$ cat src/rtl/pipeline_hazard_ctrl.sv
// pipeline_hazard_ctrl
//   Central stall/flush sequencer for the 5-stage RISC-V pipeline.
//   It resolves the following hazards by fixed priority each cycle:
//     halt request > memory wait > taken branch > load-use
//   From that decision it drives the register load enables and the bubble
//   (flush) controls. It also keeps saturating stall/flush performance
//   counters and a sticky halt / memory-timeout status.
//
// Parameters
//   MEM_TIMEOUT   consecutive memory-wait cycles before a timeout fault (2..65535)
//
// Ports
//   clk, rst_n                 pipeline clock (rising edge), async active-low reset
//   id_rs1, id_rs2             ID-stage source register indices
//   id_uses_rs1, id_uses_rs2   ID instruction really reads that source
//   ex_rd, ex_mem_read         EX-stage destination index / EX instruction is a load
//   ex_branch_taken            branch/jump resolved taken in EX this cycle
//   mem_req, mem_ready         data-memory access active / completing this cycle
//   halt_req                   ecall/ebreak reached MEM
//   pc_write .. mem_wb_write   pipeline register load enables
//   if_id_flush, id_ex_flush   load a NOP bubble at the next edge (overrides write)
//   halted, mem_error          frozen in HALT / sticky memory-timeout fault
//   stall_cycles, flush_count  saturating performance counters
module pipeline_hazard_ctrl #(
  parameter int unsigned MEM_TIMEOUT = 16
) (
  input  logic        clk,
  input  logic        rst_n,
  input  logic [4:0]  id_rs1,
  input  logic [4:0]  id_rs2,
  input  logic        id_uses_rs1,
  input  logic        id_uses_rs2,
  input  logic [4:0]  ex_rd,
  input  logic        ex_mem_read,
  input  logic        ex_branch_taken,
  input  logic        mem_req,
  input  logic        mem_ready,
  input  logic        halt_req,
  output logic        pc_write,
  output logic        if_id_write,
  output logic        id_ex_write,
  output logic        ex_mem_write,
  output logic        mem_wb_write,
  output logic        if_id_flush,
  output logic        id_ex_flush,
  output logic        halted,
  output logic        mem_error,
  output logic [15:0] stall_cycles,
  output logic [15:0] flush_count
);

  typedef enum logic [1:0] {
    RUN  = 2'd0,
    WAIT = 2'd1,
    HALT = 2'd2
  } state_t;

  // Per-cycle decision. FROZEN covers both a WAIT cycle still waiting on
  // memory and the HALT state.
  typedef enum logic [2:0] {
    ACT_NORMAL    = 3'd0,
    ACT_LOAD_USE  = 3'd1,
    ACT_BRANCH    = 3'd2,
    ACT_MEM_STALL = 3'd3,
    ACT_HALT      = 3'd4,
    ACT_FROZEN    = 3'd5
  } action_t;

  // wait_cnt already counts the cycle that entered WAIT, so the timeout
  // fires when it reaches MEM_TIMEOUT-1 in a still-waiting WAIT cycle.
  localparam logic [15:0] WAIT_LIMIT = 16'(MEM_TIMEOUT - 1);
  localparam logic [15:0] CNT_MAX    = 16'hFFFF;

  state_t      state;
  action_t     action;
  logic [15:0] wait_cnt;
  logic        load_use;
  logic        mem_stall;

  assign load_use  = ex_mem_read && (ex_rd != 5'd0) &&
                     ((id_uses_rs1 && (ex_rd == id_rs1)) ||
                      (id_uses_rs2 && (ex_rd == id_rs2)));
  assign mem_stall = mem_req && !mem_ready;

  // Priority resolution. Once memory completes in WAIT, the mem_stall entry
  // cannot apply (mem_ready is high), so the remaining order is the same as in RUN.
  always_comb begin
    action = ACT_FROZEN;
    case (state)
      RUN: begin
        if (halt_req)             action = ACT_HALT;
        else if (mem_stall)       action = ACT_MEM_STALL;
        else if (ex_branch_taken) action = ACT_BRANCH;
        else if (load_use)        action = ACT_LOAD_USE;
        else                      action = ACT_NORMAL;
      end
      WAIT: begin
        if (!mem_ready)           action = ACT_FROZEN;
        else if (halt_req)        action = ACT_HALT;
        else if (ex_branch_taken) action = ACT_BRANCH;
        else if (load_use)        action = ACT_LOAD_USE;
        else                      action = ACT_NORMAL;
      end
      default:                    action = ACT_FROZEN;
    endcase
  end

  // Mealy control outputs. While in reset every stage is held and the two
  // front registers are bubbled, so the pipeline restarts clean.
  always_comb begin
    pc_write     = 1'b0;
    if_id_write  = 1'b0;
    id_ex_write  = 1'b0;
    ex_mem_write = 1'b0;
    mem_wb_write = 1'b0;
    if_id_flush  = 1'b0;
    id_ex_flush  = 1'b0;
    if (!rst_n) begin
      if_id_flush = 1'b1;
      id_ex_flush = 1'b1;
    end else begin
      case (action)
        ACT_NORMAL: begin
          pc_write     = 1'b1;
          if_id_write  = 1'b1;
          id_ex_write  = 1'b1;
          ex_mem_write = 1'b1;
          mem_wb_write = 1'b1;
        end
        ACT_BRANCH: begin
          pc_write     = 1'b1;
          if_id_write  = 1'b1;
          id_ex_write  = 1'b1;
          ex_mem_write = 1'b1;
          mem_wb_write = 1'b1;
          if_id_flush  = 1'b1;
          id_ex_flush  = 1'b1;
        end
        // Hold PC and IF/ID, push a bubble into EX, let older stages drain.
        ACT_LOAD_USE: begin
          id_ex_write  = 1'b1;
          ex_mem_write = 1'b1;
          mem_wb_write = 1'b1;
          id_ex_flush  = 1'b1;
        end
        default: begin
        end
      endcase
    end
  end

  // Sequencer state, wait timer, sticky status and performance counters.
  always_ff @(posedge clk or negedge rst_n) begin
    if (!rst_n) begin
      state        <= RUN;
      wait_cnt     <= 16'd0;
      halted       <= 1'b0;
      mem_error    <= 1'b0;
      stall_cycles <= 16'd0;
      flush_count  <= 16'd0;
    end else begin
      case (state)
        RUN: begin
          if (action == ACT_HALT) begin
            state  <= HALT;
            halted <= 1'b1;
          end else if (action == ACT_MEM_STALL) begin
            state    <= WAIT;
            wait_cnt <= 16'd1;
          end
        end
        WAIT: begin
          if (!mem_ready) begin
            if (wait_cnt == WAIT_LIMIT) begin
              state     <= HALT;
              halted    <= 1'b1;
              mem_error <= 1'b1;
              wait_cnt  <= 16'd0;
            end else begin
              wait_cnt <= wait_cnt + 16'd1;
            end
          end else begin
            wait_cnt <= 16'd0;
            if (action == ACT_HALT) begin
              state  <= HALT;
              halted <= 1'b1;
            end else begin
              state <= RUN;
            end
          end
        end
        HALT: begin
        end
        default: begin
          state  <= HALT;
          halted <= 1'b1;
        end
      endcase

      if ((state != HALT) && !pc_write && (stall_cycles != CNT_MAX))
        stall_cycles <= stall_cycles + 16'd1;

      if ((action == ACT_BRANCH) && (flush_count != CNT_MAX))
        flush_count <= flush_count + 16'd1;
    end
  end

endmodule

$ cat config.mk
export PLATFORM = asap7
export DESIGN_NAME = pipeline_hazard_ctrl
export DESIGN_NICKNAME = d
export VERILOG_FILES = /design/src/rtl/pipeline_hazard_ctrl.sv
export SDC_FILE = /design/constraint.sdc
export NUM_CORES = 1
export LEC_CHECK = 0
export ABC_AREA = 1
export BUFFER_PORTS_ARGS = -buffer_cell BUFx2_ASAP7_75t_R
export CAP_MARGIN = 20
export CORE_MARGIN = 2.5
export CORE_UTILIZATION = 40
export CORNER = BC
export CTS_BUF_LIST = BUFx16f_ASAP7_75t_R
export DETAILED_ROUTE_END_ITERATION = 16
export PLACE_DENSITY = 0.64
export SLEW_MARGIN = 20
export SYNTH_ARGS = -nofsm -noshare
export SYNTH_HDL_FRONTEND = slang
export SYNTH_SLANG_ARGS = --single-unit
$ cat constraint.sdc
# times in ps, capacitances in fF
create_clock -name clk -period 340 [get_ports clk]
set_input_delay 34 -clock clk [delete_from_list [all_inputs] [get_ports clk]]
set_output_delay 34 -clock clk [all_outputs]
set_load 0.5 [all_outputs]
$ cat asap7_excerpts/config.mk
# Excerpt of asap7/config.mk
# The design's config.mk overrides what is set with ?=.
export DONT_USE_CELLS          = *x1p*_ASAP7* *xp*_ASAP7*
export DONT_USE_CELLS          += SDF* ICG*
export PLACE_DENSITY ?= 0.60
export MIN_ROUTING_LAYER       ?= M2
export MIN_CLK_ROUTING_LAYER   ?= M4
export MAX_ROUTING_LAYER       ?= M7
$ cat asap7_excerpts/tech.lef
# Excerpt of asap7/lef/asap7_tech_1x_201209.lef
LAYER M1
  TYPE ROUTING ;
  DIRECTION VERTICAL ;
  PITCH 0.036 ;
  WIDTH 0.018 ;
END M1
LAYER M2
  TYPE ROUTING ;
  DIRECTION HORIZONTAL ;
  WIDTH 0.018 ;
  PITCH 0.045 0.036 ;
END M2
LAYER M3
  TYPE ROUTING ;
  DIRECTION VERTICAL ;
  PITCH 0.036 ;
  WIDTH 0.018 ;
END M3
LAYER M4
  TYPE ROUTING ;
  DIRECTION HORIZONTAL ;
  PITCH 0.048 ;
  WIDTH 0.024 ;
END M4
LAYER M5
  TYPE ROUTING ;
  DIRECTION VERTICAL ;
  PITCH 0.048 ;
  WIDTH 0.024 ;
END M5
LAYER M6
  TYPE ROUTING ;
  DIRECTION HORIZONTAL ;
  PITCH 0.064 ;
  WIDTH 0.032 ;
END M6
LAYER M7
  TYPE ROUTING ;
  DIRECTION VERTICAL ;
  PITCH 0.064 ;
  WIDTH 0.032 ;
  TYPE ROUTING ;
  DIRECTION VERTICAL ;
END M7
# Excerpt of asap7/lef/asap7sc7p5t_28_R_1x_220121a.lef
SITE asap7sc7p5t
  CLASS CORE ;
  SIZE 0.054 BY 0.270 ;
END asap7sc7p5t
$ cat asap7_excerpts/setRC.tcl
# Excerpt of asap7/setRC.tcl
# Resistance in kohm and capacitance in fF, per um of wire. Final timing uses extracted values instead.
set_layer_rc -layer M2 -resistance 4.62311E-02 -capacitance 1.84542E-01
set_layer_rc -layer M3 -resistance 3.63251E-02 -capacitance 1.53955E-01
set_layer_rc -layer M4 -resistance 2.03083E-02 -capacitance 1.89434E-01
set_layer_rc -layer M5 -resistance 1.93005E-02 -capacitance 1.71593E-01
set_layer_rc -layer M6 -resistance 1.18619E-02 -capacitance 1.76146E-01
set_layer_rc -layer M7 -resistance 1.25311E-02 -capacitance 1.47030E-01
set_wire_rc -signal -resistance 3.23151E-02 -capacitance 1.73323E-01
set_wire_rc -clock -resistance 5.13971E-02 -capacitance 1.44549E-01
$ cat asap7_excerpts/cells.lib
/* Excerpt of the cell library that the flow read, with its values unchanged. Cells: for some kinds
   of gate, the type with the most instances after synthesis (run 1). Some cells of the worst setup
   path after layout (run 1) are included. Some of that path's arcs have their delay table, in full.
   All files have the units and conditions of the first. Everything else is left out. */
/* asap7/lib/NLDM/asap7sc7p5t_INVBUF_RVT_FF_nldm_220122.lib.gz */
library (asap7sc7p5t_INVBUF_RVT_FF_nldm_211120) {
  delay_model : table_lookup;
  capacitive_load_unit (1,ff);
  leakage_power_unit : "1pW";
  time_unit : "1ps";
  voltage_unit : "1V";
  nom_temperature : 0;
  nom_voltage : 0.77;
  operating_conditions (PVT_0P77V_0C) {
    process : 1;
    temperature : 0;
    voltage : 0.77;
  }
  cell (INVx1_ASAP7_75t_R) {
    area : 0.04374;
    leakage_power () {
      value : 32.6162;
    }
    pin (Y) {
      direction : output;
      function : "!A";
      max_capacitance : 46.08;
    }
    pin (A) {
      direction : input;
      capacitance : 0.683716;
      rise_capacitance : 0.683678;
      fall_capacitance : 0.683716;
    }
  }
}
/* asap7/lib/NLDM/asap7sc7p5t_OA_RVT_FF_nldm_211120.lib.gz */
library (asap7sc7p5t_OA_RVT_FF_nldm_211120) {
  lu_table_template (delay_template_7x7_x1) {
    variable_1 : input_net_transition;
    variable_2 : total_output_net_capacitance;
  }
  cell (OAI21x1_ASAP7_75t_R) {
    area : 0.11664;
    pin (Y) {
      direction : output;
      function : "(!A1 * !A2) + (!B)";
      max_capacitance : 46.08;
      timing () {
        related_pin : "A2";
        timing_sense : negative_unate;
        timing_type : combinational;
        cell_rise (delay_template_7x7_x1) {
          index_1 ("5, 10, 20, 40, 80, 160, 320");
          index_2 ("0.72, 1.44, 2.88, 5.76, 11.52, 23.04, 46.08");
          values ( \
            "7.62249, 9.5004, 13.1941, 20.5259, 35.1274, 64.3086, 122.646", \
            "8.79694, 10.7015, 14.4116, 21.754, 36.3768, 65.5727, 123.861", \
            "10.6223, 12.7978, 16.8088, 24.1873, 38.8103, 68.0325, 126.366", \
            "13.2696, 15.9262, 20.5735, 28.794, 43.4584, 72.717, 131.206", \
            "17.2274, 20.5181, 26.2519, 36.0986, 52.9224, 82.4706, 140.835", \
            "23.354, 27.4966, 34.5892, 46.7621, 66.4664, 100.974, 160.968", \
            "32.9131, 38.2257, 47.4283, 62.7154, 87.3468, 128.026, 197.173" \
          );
        }
      }
    }
    pin (A1) {
      direction : input;
      capacitance : 1.23921;
      rise_capacitance : 1.23921;
      fall_capacitance : 1.22492;
    }
    pin (A2) {
      direction : input;
      capacitance : 1.07892;
      rise_capacitance : 1.07761;
      fall_capacitance : 1.07892;
    }
    pin (B) {
      direction : input;
      capacitance : 1.37889;
      rise_capacitance : 1.37827;
      fall_capacitance : 1.37889;
    }
  }
}
/* asap7/lib/NLDM/asap7sc7p5t_SIMPLE_RVT_FF_nldm_211120.lib.gz */
library (asap7sc7p5t_SIMPLE_RVT_FF_nldm_250407) {
  lu_table_template (delay_template_7x7) {
    variable_1 : input_net_transition;
    variable_2 : total_output_net_capacitance;
  }
  cell (NAND2x1_ASAP7_75t_R) {
    area : 0.08748;
    cell_leakage_power : 73.0228;
    leakage_power () {
      value : 73.0228;
    }
    pin (Y) {
      direction : output;
      function : "(!A) + (!B)";
      max_capacitance : 46.08;
    }
    pin (A) {
      direction : input;
      capacitance : 1.07898;
      rise_capacitance : 1.07898;
      fall_capacitance : 1.04531;
    }
    pin (B) {
      direction : input;
      capacitance : 1.08055;
      rise_capacitance : 1.07894;
      fall_capacitance : 1.08055;
    }
  }
  cell (NOR2x1_ASAP7_75t_R) {
    area : 0.08748;
    pin (Y) {
      direction : output;
      function : "(!A * !B)";
      max_capacitance : 46.08;
      timing () {
        related_pin : "B";
        timing_sense : negative_unate;
        timing_type : combinational;
        cell_fall (delay_template_7x7) {
          index_1 ("5, 10, 20, 40, 80, 160, 320");
          index_2 ("0.72, 1.44, 2.88, 5.76, 11.52, 23.04, 46.08");
          values ( \
            "5.76459, 7.58798, 11.061, 17.8188, 31.1867, 57.8425, 111.108", \
            "7.09374, 9.07232, 12.5792, 19.3799, 32.7821, 59.4597, 112.744", \
            "8.81029, 11.4265, 15.6103, 22.5113, 35.9617, 62.696, 115.993", \
            "11.1162, 14.5169, 20.0074, 28.5541, 42.3803, 69.1332, 122.453", \
            "14.1667, 18.6409, 25.8586, 37.1815, 54.4579, 82.1005, 135.469", \
            "18.2503, 24.149, 33.5791, 48.4299, 71.3225, 106.142, 161.47", \
            "23.5388, 31.4111, 43.8414, 63.4648, 93.5587, 139.744, 209.659" \
          );
        }
      }
    }
    pin (A) {
      direction : input;
      capacitance : 1.08944;
      rise_capacitance : 1.05275;
      fall_capacitance : 1.08944;
    }
    pin (B) {
      direction : input;
      capacitance : 1.10419;
      rise_capacitance : 1.10419;
      fall_capacitance : 1.10223;
    }
  }
}
/* asap7/lib/NLDM/asap7sc7p5t_SEQ_RVT_FF_nldm_220123.lib */
library (asap7sc7p5t_SEQ_RVT_FF_nldm_220123) {
  lu_table_template (delay_template_7x7) {
    variable_1 : input_net_transition;
    variable_2 : total_output_net_capacitance;
  }
  cell (DFFASRHQNx1_ASAP7_75t_R) {
    area : 0.37908;
    leakage_power () {
      value : 190.671;
    }
    pin (QN) {
      direction : output;
      function : "IQN";
      max_capacitance : 46.08;
      timing () {
        related_pin : "CLK";
        timing_sense : non_unate;
        timing_type : rising_edge;
        cell_rise (delay_template_7x7) {
          index_1 ("5, 10, 20, 40, 80, 160, 320");
          index_2 ("0.72, 1.44, 2.88, 5.76, 11.52, 23.04, 46.08");
          values ( \
            "36.9439, 40.4758, 46.3054, 55.9834, 72.4464, 103.23, 163.707", \
            "38.459, 42.001, 47.8334, 57.5094, 74.0094, 104.727, 165.441", \
            "41.1668, 44.7092, 50.5411, 60.2201, 76.7139, 107.432, 168.159", \
            "45.1073, 48.6359, 54.4694, 64.1477, 80.6348, 111.372, 172.001", \
            "50.24, 53.786, 59.6159, 69.2883, 85.7843, 116.456, 177.253", \
            "56.9003, 60.432, 66.263, 75.9417, 92.3965, 123.158, 183.723", \
            "64.9872, 68.507, 74.3301, 83.9773, 100.474, 131.281, 191.669" \
          );
        }
      }
    }
    pin (CLK) {
      direction : input;
      capacitance : 0.503152;
      rise_capacitance : 0.503152;
      fall_capacitance : 0.502958;
    }
    pin (D) {
      direction : input;
      capacitance : 0.623429;
      rise_capacitance : 0.623429;
      fall_capacitance : 0.620511;
    }
    pin (RESETN) {
      direction : input;
      capacitance : 0.802909;
      rise_capacitance : 0.802909;
      fall_capacitance : 0.800303;
    }
    pin (SETN) {
      direction : input;
      capacitance : 1.16446;
      rise_capacitance : 1.16211;
      fall_capacitance : 1.16446;
    }
    ff (IQN,IQNN) {
      clear : "!SETN";
      clocked_on : "CLK";
      next_state : "!D";
      preset : "!RESETN";
    }
  }
}
Word level (Yosys, flattened, before mapping)
Cells that the tools add are included.
Storage, ports and cells
  register bits after elaboration: 52
  input port bits: 24
  output and inout port bits: 41
  word-level logic and storage cells: 79
Cells by class
  eq/ne operators: 16
  reductions and logical operators: 22
  mux-type cells: 30
  add/sub/neg operators: 3
  bitwise logic cells: 2
Operators with widths (count)
  two-way mux 16 bit: 4
  adder 16 x 1 -> 16 bit, second input constant: 3
  != test 16 bit, second input constant: 2
  one-hot mux 16 bit (2 select lines): 1
  == test 16 x 4 -> 1 bit, second input constant: 1
  two-way mux 2 bit: 7
  two-way mux 1 bit: 12
  == test 5 bit: 2
  two-way mux 3 bit: 3
  AND reduction 3 bit: 3
  logical AND 1 bit: 8
  == test 3 x 2 -> 1 bit, second input constant: 2
  != test 2 bit, second input constant: 3
  != test 3 bit, second input constant: 2
  one-hot mux 2 bit (3 select lines): 1
  one-hot mux 3 bit (2 select lines): 1
  nonzero test 5 bit: 1
  OR reduction 2 bit: 2
  == test 3 x 1 -> 1 bit, second input constant: 1
  == test 3 bit, second input constant: 1
  logical NOT 3 bit: 1
  one-hot mux 1 bit (3 select lines): 1
  OR reduction 3 bit: 1
  == test 2 x 1 -> 1 bit, second input constant: 1
  other kinds (7): 9

Logic depth before layout (Yosys ltp)
Gate-level depths: netlist (run 1).
  depth in word-level cells: 16
  mapped depth: 12
  mapped depth without buffers: 11

Least setup slack after synthesis (run 1)
OpenSTA, ideal clock, no wires.
  path kind: flip-flop to flip-flop
  from: register stall_cycles[0]
  to: register stall_cycles[0]
  path slack: 101.8 ps
  buffers on the path: 1
  clock period less this slack: 238.2 ps
  arrival: 223.2 ps
  stages on the path, launching flop included: 12
  required time: 325.0 ps
  cell sequence: DFFASRHQNx1 NOR2x2 NAND2x2 NOR3x2 NAND2x1 NOR2x1 NAND2x1 NOR2x2 NAND2x2 BUFx6f NAND3x1 NAND2x1
Between the ends
  word-level cells in the longest chain between the ends: 2
  elaborated cells on any way between the ends: 3
RTL lines
  start: declaration: RTL line 48  | output logic [15:0] stall_cycles,
  start signal: assignment: RTL line 201  | stall_cycles <= stall_cycles + 16'd1;
  parallel branches: the longest is 2 deep, another holds adder 16 x 1 -> 16 bit
Several ways; the timed one is not identified.
A chain may end at the register's enable or synchronous reset.

Final worst setup path (run 1)
  from: register stall_cycles[0]
  to: register stall_cycles[6]
Same word-level chain as after synthesis.

Use of the excerpt's cells after synthesis (run 1)
Cells by type
  INVx1: count 57, total area 2.493 um^2
  NAND2x1: count 55, total area 4.811 um^2
  DFFASRHQNx1: count 52, total area 19.712 um^2
  NOR2x1: count 39, total area 3.412 um^2
  OAI21x1: count 32, total area 3.732 um^2
  other types (25): count 193, total area 25.325 um^2
  total: count 428, total area 59.486 um^2

Cell delays on the worst setup path of the routed design (run 1)
Loads are pin plus wire capacitance. Wire resistance can move a delay away from a plain table lookup.
Launch
  path kind: flip-flop to flip-flop
  clock arrival at the launching flip-flop: 32.2 ps
Arc by arc
  DFFASRHQNx1: arc CLK -> QN, edge in and out rise -> rise, input wire delay 0.0 ps, slew at the input 9.5 ps, output load 5.33 fF, cell delay 55.7 ps
  NOR2x2: arc A -> Y, edge in and out rise -> fall, input wire delay 0.4 ps, slew at the input 42.6 ps, output load 3.79 fF, cell delay 18.7 ps
  NAND2x2: arc A -> Y, edge in and out fall -> rise, input wire delay 0.3 ps, slew at the input 21.3 ps, output load 5.75 fF, cell delay 18.9 ps
  NOR3x2: arc A -> Y, edge in and out rise -> fall, input wire delay 0.7 ps, slew at the input 24.7 ps, output load 5.73 fF, cell delay 17.6 ps
  NAND2x1: arc B -> Y, edge in and out fall -> rise, input wire delay 0.7 ps, slew at the input 28.1 ps, output load 2.17 fF, cell delay 17.0 ps
  NOR2x1: arc B -> Y, edge in and out rise -> fall, input wire delay 0.1 ps, slew at the input 25.2 ps, output load 1.16 fF, cell delay 11.1 ps
  NAND2x1: arc B -> Y, edge in and out fall -> rise, input wire delay 0.1 ps, slew at the input 14.5 ps, output load 3.28 fF, cell delay 16.4 ps
  NOR2x2: arc B -> Y, edge in and out rise -> fall, input wire delay 0.2 ps, slew at the input 24.8 ps, output load 3.59 fF, cell delay 13.3 ps
  NAND2x2: arc B -> Y, edge in and out fall -> rise, input wire delay 0.2 ps, slew at the input 19.6 ps, output load 22.05 fF, cell delay 37.4 ps
  INVx4: arc A -> Y, edge in and out rise -> fall, input wire delay 3.5 ps, slew at the input 76.6 ps, output load 18.02 fF, cell delay 28.7 ps
  OAI21x1: arc A2 -> Y, edge in and out fall -> rise, input wire delay 2.3 ps, slew at the input 43.5 ps, output load 1.14 fF, cell delay 15.2 ps
  NAND2x1: arc B -> Y, edge in and out rise -> fall, input wire delay 0.1 ps, slew at the input 17.9 ps, output load 0.72 fF, cell delay 7.2 ps
End of the path
  arrival: 298.0 ps
  required time: 367.6 ps
  path slack: 69.5 ps

==> flow_metrics.tcl, run 1 <==
set metrics [dict create \
    wl_m2_um 416 \
    die_x_um 17.2 \
    max_stage_delay_ps 56 \
    worstSetupPathType "flip-flop to flip-flop" \
    wl_mm 1.10 \
    post_cts_resized 0 \
    hold_path.class "primary input to flip-flop" \
    diodes 0 \
    final_nets 566 \
    path_cells "NOR2x2, NAND2x2, NOR3x2, NAND2x1, NOR2x1, NAND2x1, NOR2x2, NAND2x2, INVx4, OAI21x1, NAND2x1" \
    status "finished, final reports clean" \
    cts_setup_buffers 0 \
    cts_max_path_buffers 2 \
    worstPathRequired_ps 368 \
    synthesis.area_um2 59.5 \
    cp_top_family "simple AND/OR/NAND/NOR gates" \
    yosys.area_share.adder_pct 0 \
    start_kind "flip-flop" \
    fmax_mhz 3700 \
    avgSynthCellArea_um2 0.139 \
    grt_pass1_wl_mm 1.80 \
    cts_hold_buf 0 \
    drive_gt1_share_pct 31.3 \
    leakage_uw 0.0406 \
    finalHoldViolCount 0 \
    critPathArrivalTime_ps 298 \
    slew_headroom_pct 54.3 \
    synthFlopType "DFFASRHQNx1" \
    layout_commonest_cell "BUFx2" \
    post-route-min-period_ps 270 \
    drc 0 \
    crit_slowest_cell "DFFASRHQNx1" \
    synth_seq_cells 52 \
    root_buffer "BUFx16f" \
    async_flop_share_pct 100 \
    core_area_um2 144 \
    grt_overflow 0 \
    synth_cell_types 30 \
    period_share_pct 79.6 \
    crit_fanout 14 \
    cap_violations 0 \
    vdd_drop_max_mv 3.25 \
    worst_setup_path_end_kind "flip-flop" \
    area_growth_syn_to_layout_pct 17.6 \
    syn-instance-count 428 \
    wire_per_inst_um 1.75 \
    dr.pass1.iters 2 \
    cp_num_buf_inv 1 \
    top_layer "M5" \
    drt_iter0_drc 51 \
    setup_tns_ps 0 \
    synth-simple-area-share_pct 35.8 \
    slew_viol_final 0 \
    path_common_cell "NAND2x1" \
    vias 3713 \
    rsz0062_at_grt "false" \
    yosys_warnings 1 \
    grt_usage_pct 4.59 \
    synth_comb_area_leader "simple AND/OR/NAND/NOR gates" \
    clkSinkCount 52 \
    synthXorXnorAreaFrac_pct 11.3 \
    finalSetupViolCount 0 \
    yosysSeqAreaShare_pct 33.1 \
    synth_compound_area_share_pct 12.2 \
    clk_latency_ps 33 \
    via_per_inst 5.88 \
    dpl.hpwl_um 890 \
    worst_pin_slew_ps 146 \
    route.m4.wl_um 135 \
    grt_pass1_vias 3578 \
    power_density_mw_per_mm2 5880 \
    m3_length_um 522 \
    cts_tree "built" \
    pin_count 65 \
    clkTransAtPathRegs_ps 11 \
    grt_max_degree 54 \
    io_buffers 64 \
    cts_buffers 5 \
    rows 44 \
    die_h_um 17.2 \
    ctsHtreeMaxLevel 2 \
    globalplace.congestion 0.542 \
    final_util_pct 48.5 \
    layout_common_cells "64 x BUFx2, 57 x INVx1, 55 x NAND2x1, 52 x DFFASRHQNx1, 52 x TIEHIx1" \
    skew_ps 2.55 \
    antenna_left 0 \
    start_util_pct 41.2 \
    die_area_um2 296 \
]
-- registers in the layout, summed over array words and instances (netlist names) --
name,cells
wait_cnt,16
state,2
flush_count,16
mem_error,1
stall_cycles,16
halted,1
-- where the power goes --
group / leakage [uW] / switching, uW / internal, uW / total, uW
clock: 0.00173 / 88.7 / 137 / 225
sequential: 0.00563 / 0 / 146 / 146
combinational: 0.0333 / 22.8 / 17.4 / 40.2
-- through the flow --
step / hold WS (ps) / worst slack (ps) / power [uW] / instance area, um2 / std cells
after floorplan: 17.1 / 102 / 173 / 61.7 / 479
after global placement: 37.5 / 76.6 / 189 / 68.0 / 622
after detailed placement: 37.4 / 71.2 / 189 / 68.2 / 623
after CTS: 24.7 / 70.1 / 416 / 69.9 / 631
after global routing: 27.0 / 54.0 / 425 / 69.9 / 631
final: 26.2 / 69.5 / 411 / 69.9 / 631
-- synthesized netlist by cell type, drive strengths merged, types with 2 or more instances --
cell type  instances  area (um2)
OR4                3       0.306
NOR2              46        4.43
AO21              16        1.40
XOR2              32        5.13
NAND2             72        7.29
OA21               2       0.204
AND2              13        1.14
OAI21             32        3.73
AND3               5       0.437
NOR3               7        1.25
NAND3             35        5.74
XNOR2             10        1.60
AOI21             14        1.63
BUF               13        1.34
INV               66        3.08
DFFASRHQN         52        19.7
AND4               7       0.714
-- cells by family after synthesis --
kind of cell,after synthesis
buf+inv,79
compound gates,66
other cells,1
flops,52
simple gates,188
xor+xnor,42
-- tightest hold or removal path: cells and delay by family --
kind | cells | cell delay (ps)
buffers and inverters | 1 | 12
AO/OA/AOI/OAI | 2 | 24
-- worst paths after layout --
check / start / slack [ps] / end / cells after the start
setup / recovery: stall_cycles[0] / 70 / stall_cycles[6] / 11
hold / removal: mem_ready / 26 / wait_cnt[0] / 3
setup reg to reg: stall_cycles[0] / 70 / stall_cycles[6] / 11
hold reg to reg: flush_count[15] / 37 / flush_count[15] / 1
max in group asynchronous: rst_n / 268 / wait_cnt[5] / 2
min in group asynchronous: rst_n / 33 / flush_count[6] / 2
-- cell type report --
| type | count | area, um2 |
|---|---|---|
| Fill cell | 722 | 74.4 |
| Tie cell | 52 | 2.27 |
| Inverter | 66 | 3.08 |
| Clock inverter | 3 | 0.175 |
| Tap cell | 88 | 2.57 |
| Sequential cell | 52 | 19.7 |
| Timing Repair Buffer | 69 | 5.22 |
| Multi-Input combinational cell | 296 | 35.3 |
| Clock buffer | 5 | 1.60 |
-- routing by layer --
layer,GRT usage [%],up-vias
M1,-,1512
M2,9.51,2039
M3,8.77,137
M4,2.83,25
M5,1.29,0
M6,0,0
M7,0,-
(Power assumes the default switching activity.)
==> run 2, diff against run 1 <==
ABC_AREA = 0   (was 1)
PLACE_DENSITY = 0.65   (was 0.64)
clock period = 270 ps   (was 340 ps; I/O delays follow)
==> flow_metrics.tcl, run 2 <==
set metrics [dict create \
    worst_setup_path_end_kind "flip-flop" \
    synth_top_area_share_pct 44.9 \
    synth.area.top_cells "DFFASRHQNx1 45%, XNOR2x2 9.9%, AO21x1 6.2%" \
    cts_buffers 5 \
    cts_tree "built" \
    worst_pin_slew_ps 135 \
    hold_path.class "primary input to flip-flop" \
    finalSetupViolCount 0 \
    hold_slack_ps 18.2 \
    cts_setup_buffers 0 \
    synthFlopType "DFFASRHQNx1" \
    r2r-start "wait_cnt[2]" \
    fin_area_um2 55.6 \
    clk_latency_ps 33 \
    path_common_cell "OR5x1" \
    period_share_pct 94.9 \
    synthTopCellsByCount "61 x INVx1, 52 x DFFASRHQNx1, 31 x AO21x1" \
    die_h_um 15.5 \
    top_regs "flush_count (16), stall_cycles (16), wait_cnt (16)" \
    via_per_inst 6.25 \
    reg2reg_slack_ps 14 \
    dp_slack_ps 17.2 \
    layout_common_cells "64 x BUFx2, 61 x INVx1, 52 x DFFASRHQNx1, 52 x TIEHIx1, 31 x AO21x1" \
    crit_slowest_cell "DFFASRHQNx1" \
    diodes 0 \
    power_density_mw_per_mm2 9320 \
    antenna_left 0 \
    post_cts_resized 0 \
    wl_um 941 \
    drive_gt1_share_pct 33.7 \
    synth_seq_cells 52 \
    synthesis.area_um2 43.9 \
    async_flop_share_pct 100 \
    syn-instance-count 310 \
    wire_per_inst_um 1.82 \
    post-route-min-period_ps 256 \
    dpl.hpwl_um 757 \
    die_x_um 15.5 \
    pin_count 65 \
    grt_pass1_vias 2969 \
    die_area_um2 240 \
    skew_ps 3.03 \
    clkTransAtPathRegs_ps 10 \
    cap_violations 0 \
    synth.largest_area_cell "DFFASRHQNx1" \
    area_growth_syn_to_layout_pct 26.6 \
    final_nets 465 \
    setup_tns_ps 0 \
    vdd_drop_max_mv 3.62 \
    leakage_uw 0.0320 \
    rows 38 \
    worstSetupPathType "flip-flop to flip-flop" \
    root_buffer "BUFx16f" \
    start_util_pct 41.1 \
    yosys_warnings 1 \
    avgSynthCellArea_um2 0.142 \
    drt_iter0_drc 57 \
    rsz0062_at_grt "false" \
    worstHoldStart "mem_ready" \
    cts_max_path_buffers 2 \
    grt_usage_pct 4.62 \
    io_buffers 64 \
    post-synth-top-count-cell "INVx1" \
    cts_hold_buf 0 \
    grt_pass1_wl_mm 1.49 \
    vias 3237 \
    clkSinkCount 52 \
    synth_cell_types 32 \
    start_kind "flip-flop" \
    crit_fanout 5 \
    critPathArrivalTime_ps 274 \
    slew_viol_final 0 \
    globalplace.congestion 0.538 \
    core_area_um2 107 \
    fmax_mhz 3900 \
    ctsHtreeMaxLevel 2 \
    grt_max_degree 53 \
    path_cells "OR5x1, OR5x1, OR5x1, OR2x2, INVx1, AND4x1, AO21x2" \
    dr.pass1.iters 4 \
    drc 0 \
    layout_commonest_cell "BUFx2" \
    finalHoldViolCount 0 \
    startpoint "wait_cnt[2]" \
    dpl_cell_area_um2 53.7 \
    grt_overflow 0 \
    yosysSeqAreaShare_pct 44.9 \
    slew_headroom_pct 57.8 \
    max_stage_delay_ps 52 \
    worstPathRequired_ps 288 \
    cp_top_family "simple AND/OR/NAND/NOR gates" \
    status "finished, final reports clean" \
    cp_num_buf_inv 1 \
    setup_ws_ps 13.6 \
]
run 2: cell types whose count changed in the layout (fill, tap and decap cells not counted), sizes merged, moves of 15 or more:
| cell | delta |
|---|---|
| NAND2 | -62 |
| NAND3 | -34 |
| NOR2 | -38 |
| XNOR2 | +21 |
| OR3 | +15 |
| XOR2 | -32 |
| AO21 | +16 |
| OAI21 | -28 |
run 2: per-stage QoR:
step / std cells / power (uW) / utilization (%)
2_1_floorplan: 361 / 207 / -
3_5_place_dp: 510 / 225 / 50.3
3_3_place_gp: 510 / 225 / 50.3
5_1_grt: 518 / 531 / 52.0
4_1_cts: 518 / 522 / 52.0
6_report: 518 / 518 / 52.0
run 2: path summary, 6_finish.rpt:
kind                              endpoint  cells past startpoint
max                           wait_cnt[15]                      7
min                              mem_error                      3
max reg2reg                   wait_cnt[15]                      7
min reg2reg                      mem_error                      1
max in group asynchronous     wait_cnt[13]                      2
min in group asynchronous  stall_cycles[9]                      2
run 2: worst min-delay path: cells and delay by family:
family	cells	cell delay, ps
AND/OR/NAND/NOR	2	19
buffers and inverters	1	14
run 2: cell families after synthesis:
group | after synthesis | share of synthesized area (%)
buf+inv | 72 | 8.47
compound gates | 53 | 12.1
simple gates | 101 | 23.0
xor+xnor | 31 | 11.5
flops | 52 | 44.9
other cells | 1 | 0.0996
run 2: power breakdown:
group	internal (uW)	leakage, uW	total, uW	switching (uW)
combinational	16.8	0.0245	38.2	21.3
clock	176	0.00183	297	121
sequential	183	0.00563	183	0
run 2: final cells by class:
type / instances / area (um2)
clock buffers: 5 / 1.60
flip-flops and latches: 52 / 19.7
repair buffers: 83 / 6.33
well taps: 76 / 2.22
inverters: 62 / 2.77
tie cells: 52 / 2.27
clock inverters: 3 / 0.262
fillers: 580 / 51.3
multi-input cells: 185 / 20.4
run 2: routing by layer:
| layer | share of wire (%) | track usage (%) | routed length, um | vias to the layer above |
|---|---|---|---|---|
| M2 | 39 | 9.92 | 368 | 1773 |
| M5 | 5.7 | 1.91 | 54 | 0 |
| M3 | 48 | 9.17 | 451 | 173 |
| M4 | 7.0 | 1.49 | 66 | 45 |
| M6 | 0 | 0 | 0 | 0 |
| M7 | 0 | 0 | 0 | - |
| M1 | - | - | - | 1246 |
==> run 3, diff against run 2 <==
CORE_UTILIZATION = 56   (was 40)
PLACE_DENSITY = 0.84   (was 0.65)
==> flow_metrics.tcl, run 3 (synthesis gave the netlist of run 2 again) <==
set metrics [dict create \
    path_cells "OA211x2, NAND3x1, AOI21x1, OR3x2, BUFx3, OR4x1, XNOR2x1" \
    diodes 0 \
    vias 3231 \
    clkSinkCount 52 \
    via_per_inst 6.40 \
    post_cts_resized 0 \
    drc 0 \
    clk_latency_ps 33 \
    leakage_uw 0.0318 \
    crit_slowest_cell "DFFASRHQNx1" \
    status "finished, final reports clean" \
    wl_um 919 \
    rows 32 \
    slew_headroom_pct 63.9 \
    cts_max_path_buffers 2 \
    p_switching_uw 135 \
    pin_count 65 \
    clkTransAtPathRegs_ps 10 \
    fillCellCount 413 \
    drt_iter0_drc 82 \
    die_x_um 13.9 \
    p_int_uw 374 \
    r2r-start "state[1]" \
    final_nets 464 \
    wire_per_inst_um 1.82 \
    grt_usage_pct 5.85 \
    hold_depth 3 \
    rsz0062_at_grt "false" \
    dr.pass1.iters 3 \
    core_area_um2 76.0 \
    post-route-min-period_ps 261 \
    reg2reg_slack_ps 9 \
    cts_setup_buffers 0 \
    crit_fanout 10 \
    p_clk_share_pct 56.5 \
    start_kind "flip-flop" \
    globalplace.congestion 0.545 \
    cts_hold_buf 0 \
    power_uw 509 \
    start_util_pct 57.7 \
    hold_path.class "primary input to flip-flop" \
    skew_ps 2.49 \
    die_area_um2 192 \
    max_stage_delay_ps 61 \
    busiest_layer "M3" \
    gr-usage-m3_pct 12.1 \
    rr_worst_depth 7 \
    grt_pass1_vias 3042 \
    grt_overflow 0 \
    antenna_left 0 \
    grt_max_degree 53 \
    area_growth_syn_to_layout_pct 25.5 \
    dp_slack_ps 14.1 \
    finalHoldViolCount 0 \
    cts_tree "built" \
    power_density_mw_per_mm2 9230 \
    drive_gt1_share_pct 33.6 \
    top_regs "flush_count (16), stall_cycles (16), wait_cnt (16)" \
    critPathArrivalTime_ps 278 \
    dpl.hpwl_um 756 \
    grt_pass1_wl_mm 1.50 \
    worst_setup_path_end_kind "flip-flop" \
    vdd_drop_max_mv 5.14 \
    hold_end "mem_error" \
    seq_power_share_pct 36.0 \
    ctsHtreeMaxLevel 2 \
    cap_violations 0 \
    worstSetupPathType "flip-flop to flip-flop" \
    use_m2_pct 11.8 \
    period_share_pct 96.5 \
    power_frac_comb_pct 7.5 \
    fmax_mhz 3840 \
    setup_ws_ps 9.40 \
    layout_commonest_cell "BUFx2" \
    worstHoldStart "mem_ready" \
    worst_pin_slew_ps 115 \
    finalSetupViolCount 0 \
    slew_viol_final 0 \
    worstPathRequired_ps 287 \
    io_buffers 64 \
    root_buffer "BUFx16f" \
    rr_endpoint "stall_cycles[3]" \
    use_m4_pct 3.27 \
    cts_buffers 5 \
    swShare_pct 26.5 \
    die_h_um 13.9 \
    layout_common_cells "64 x BUFx2, 61 x INVx1, 52 x DFFASRHQNx1, 52 x TIEHIx1, 31 x AO21x1" \
    setup_tns_ps 0 \
]
[run 3: layout make-up]
| cell class | instances | area (um2) | area share (%) |
|---|---|---|---|
| clock buffers | 5 | 1.60 | 2.91 |
| clock inverters | 3 | 0.219 | 0.397 |
| inverters | 62 | 2.77 | 5.03 |
| multi-input cells | 185 | 20.4 | 37.1 |
| flip-flops and latches | 52 | 19.7 | 35.8 |
| well taps | 64 | 1.87 | 3.39 |
| tie cells | 52 | 2.27 | 4.13 |
| repair buffers | 82 | 6.24 | 11.3 |
[run 3: worst max-delay path by stage]
stage,from,to,slack [ps],depth (start not counted)
finish,state[1],stall_cycles[3],9,7
global route,state[1],stall_cycles[3],3,7
CTS,state[1],stall_cycles[3],11,7
detailed placement,state[1],stall_cycles[3],14,7
global placement,state[1],stall_cycles[3],19,7
floorplan,flush_count[0],flush_count[12],14,7
[run 3: worst max-delay path, delay by kind of cell, from the launching register on]
| kind | cells | cell delay, ps |
|---|---|---|
| and+or+nand+nor | 3 | 86 |
| AOI/OAI and AO/OA | 2 | 61 |
| xor gates and xnor gates | 1 | 10 |
| buffers and inverters | 1 | 23 |
| DFF | 1 | 61 |
[run 3: layer usage]
layer / share of wire [%] / vias up / wire (um)
M1: - / 1242 / -
M2: 33 / 1754 / 303
M3: 51 / 198 / 472
M4: 13 / 37 / 118
M5: 2.6 / 0 / 24
M6: 0 / 0 / 0
M7: 0 / - / 0
[run 3: power groups by stage]
stage / sequential (uW) / clock [uW] / combinational [uW]
floorplan: 187 / 0 / 20.2
global placement: 187 / 0 / 37.7
detailed placement: 187 / 0 / 37.9
CTS: 184 / 289 / 37.9
global route: 183 / 299 / 40.1
finish: 183 / 287 / 38.1
[run 3: metrics by stage]
step / hold slack (ps) / std cells / cell area (um2) / util [%]
after floorplan: 10.1 / 361 / 46.1 / -
after global placement: 37.2 / 497 / 53.3 / 70.1
after detailed placement: 37.4 / 497 / 53.3 / 70.1
after CTS: 15.2 / 505 / 55.1 / 72.5
after global routing: 15.0 / 505 / 55.1 / 72.5
final: 16.4 / 505 / 55.1 / 72.5
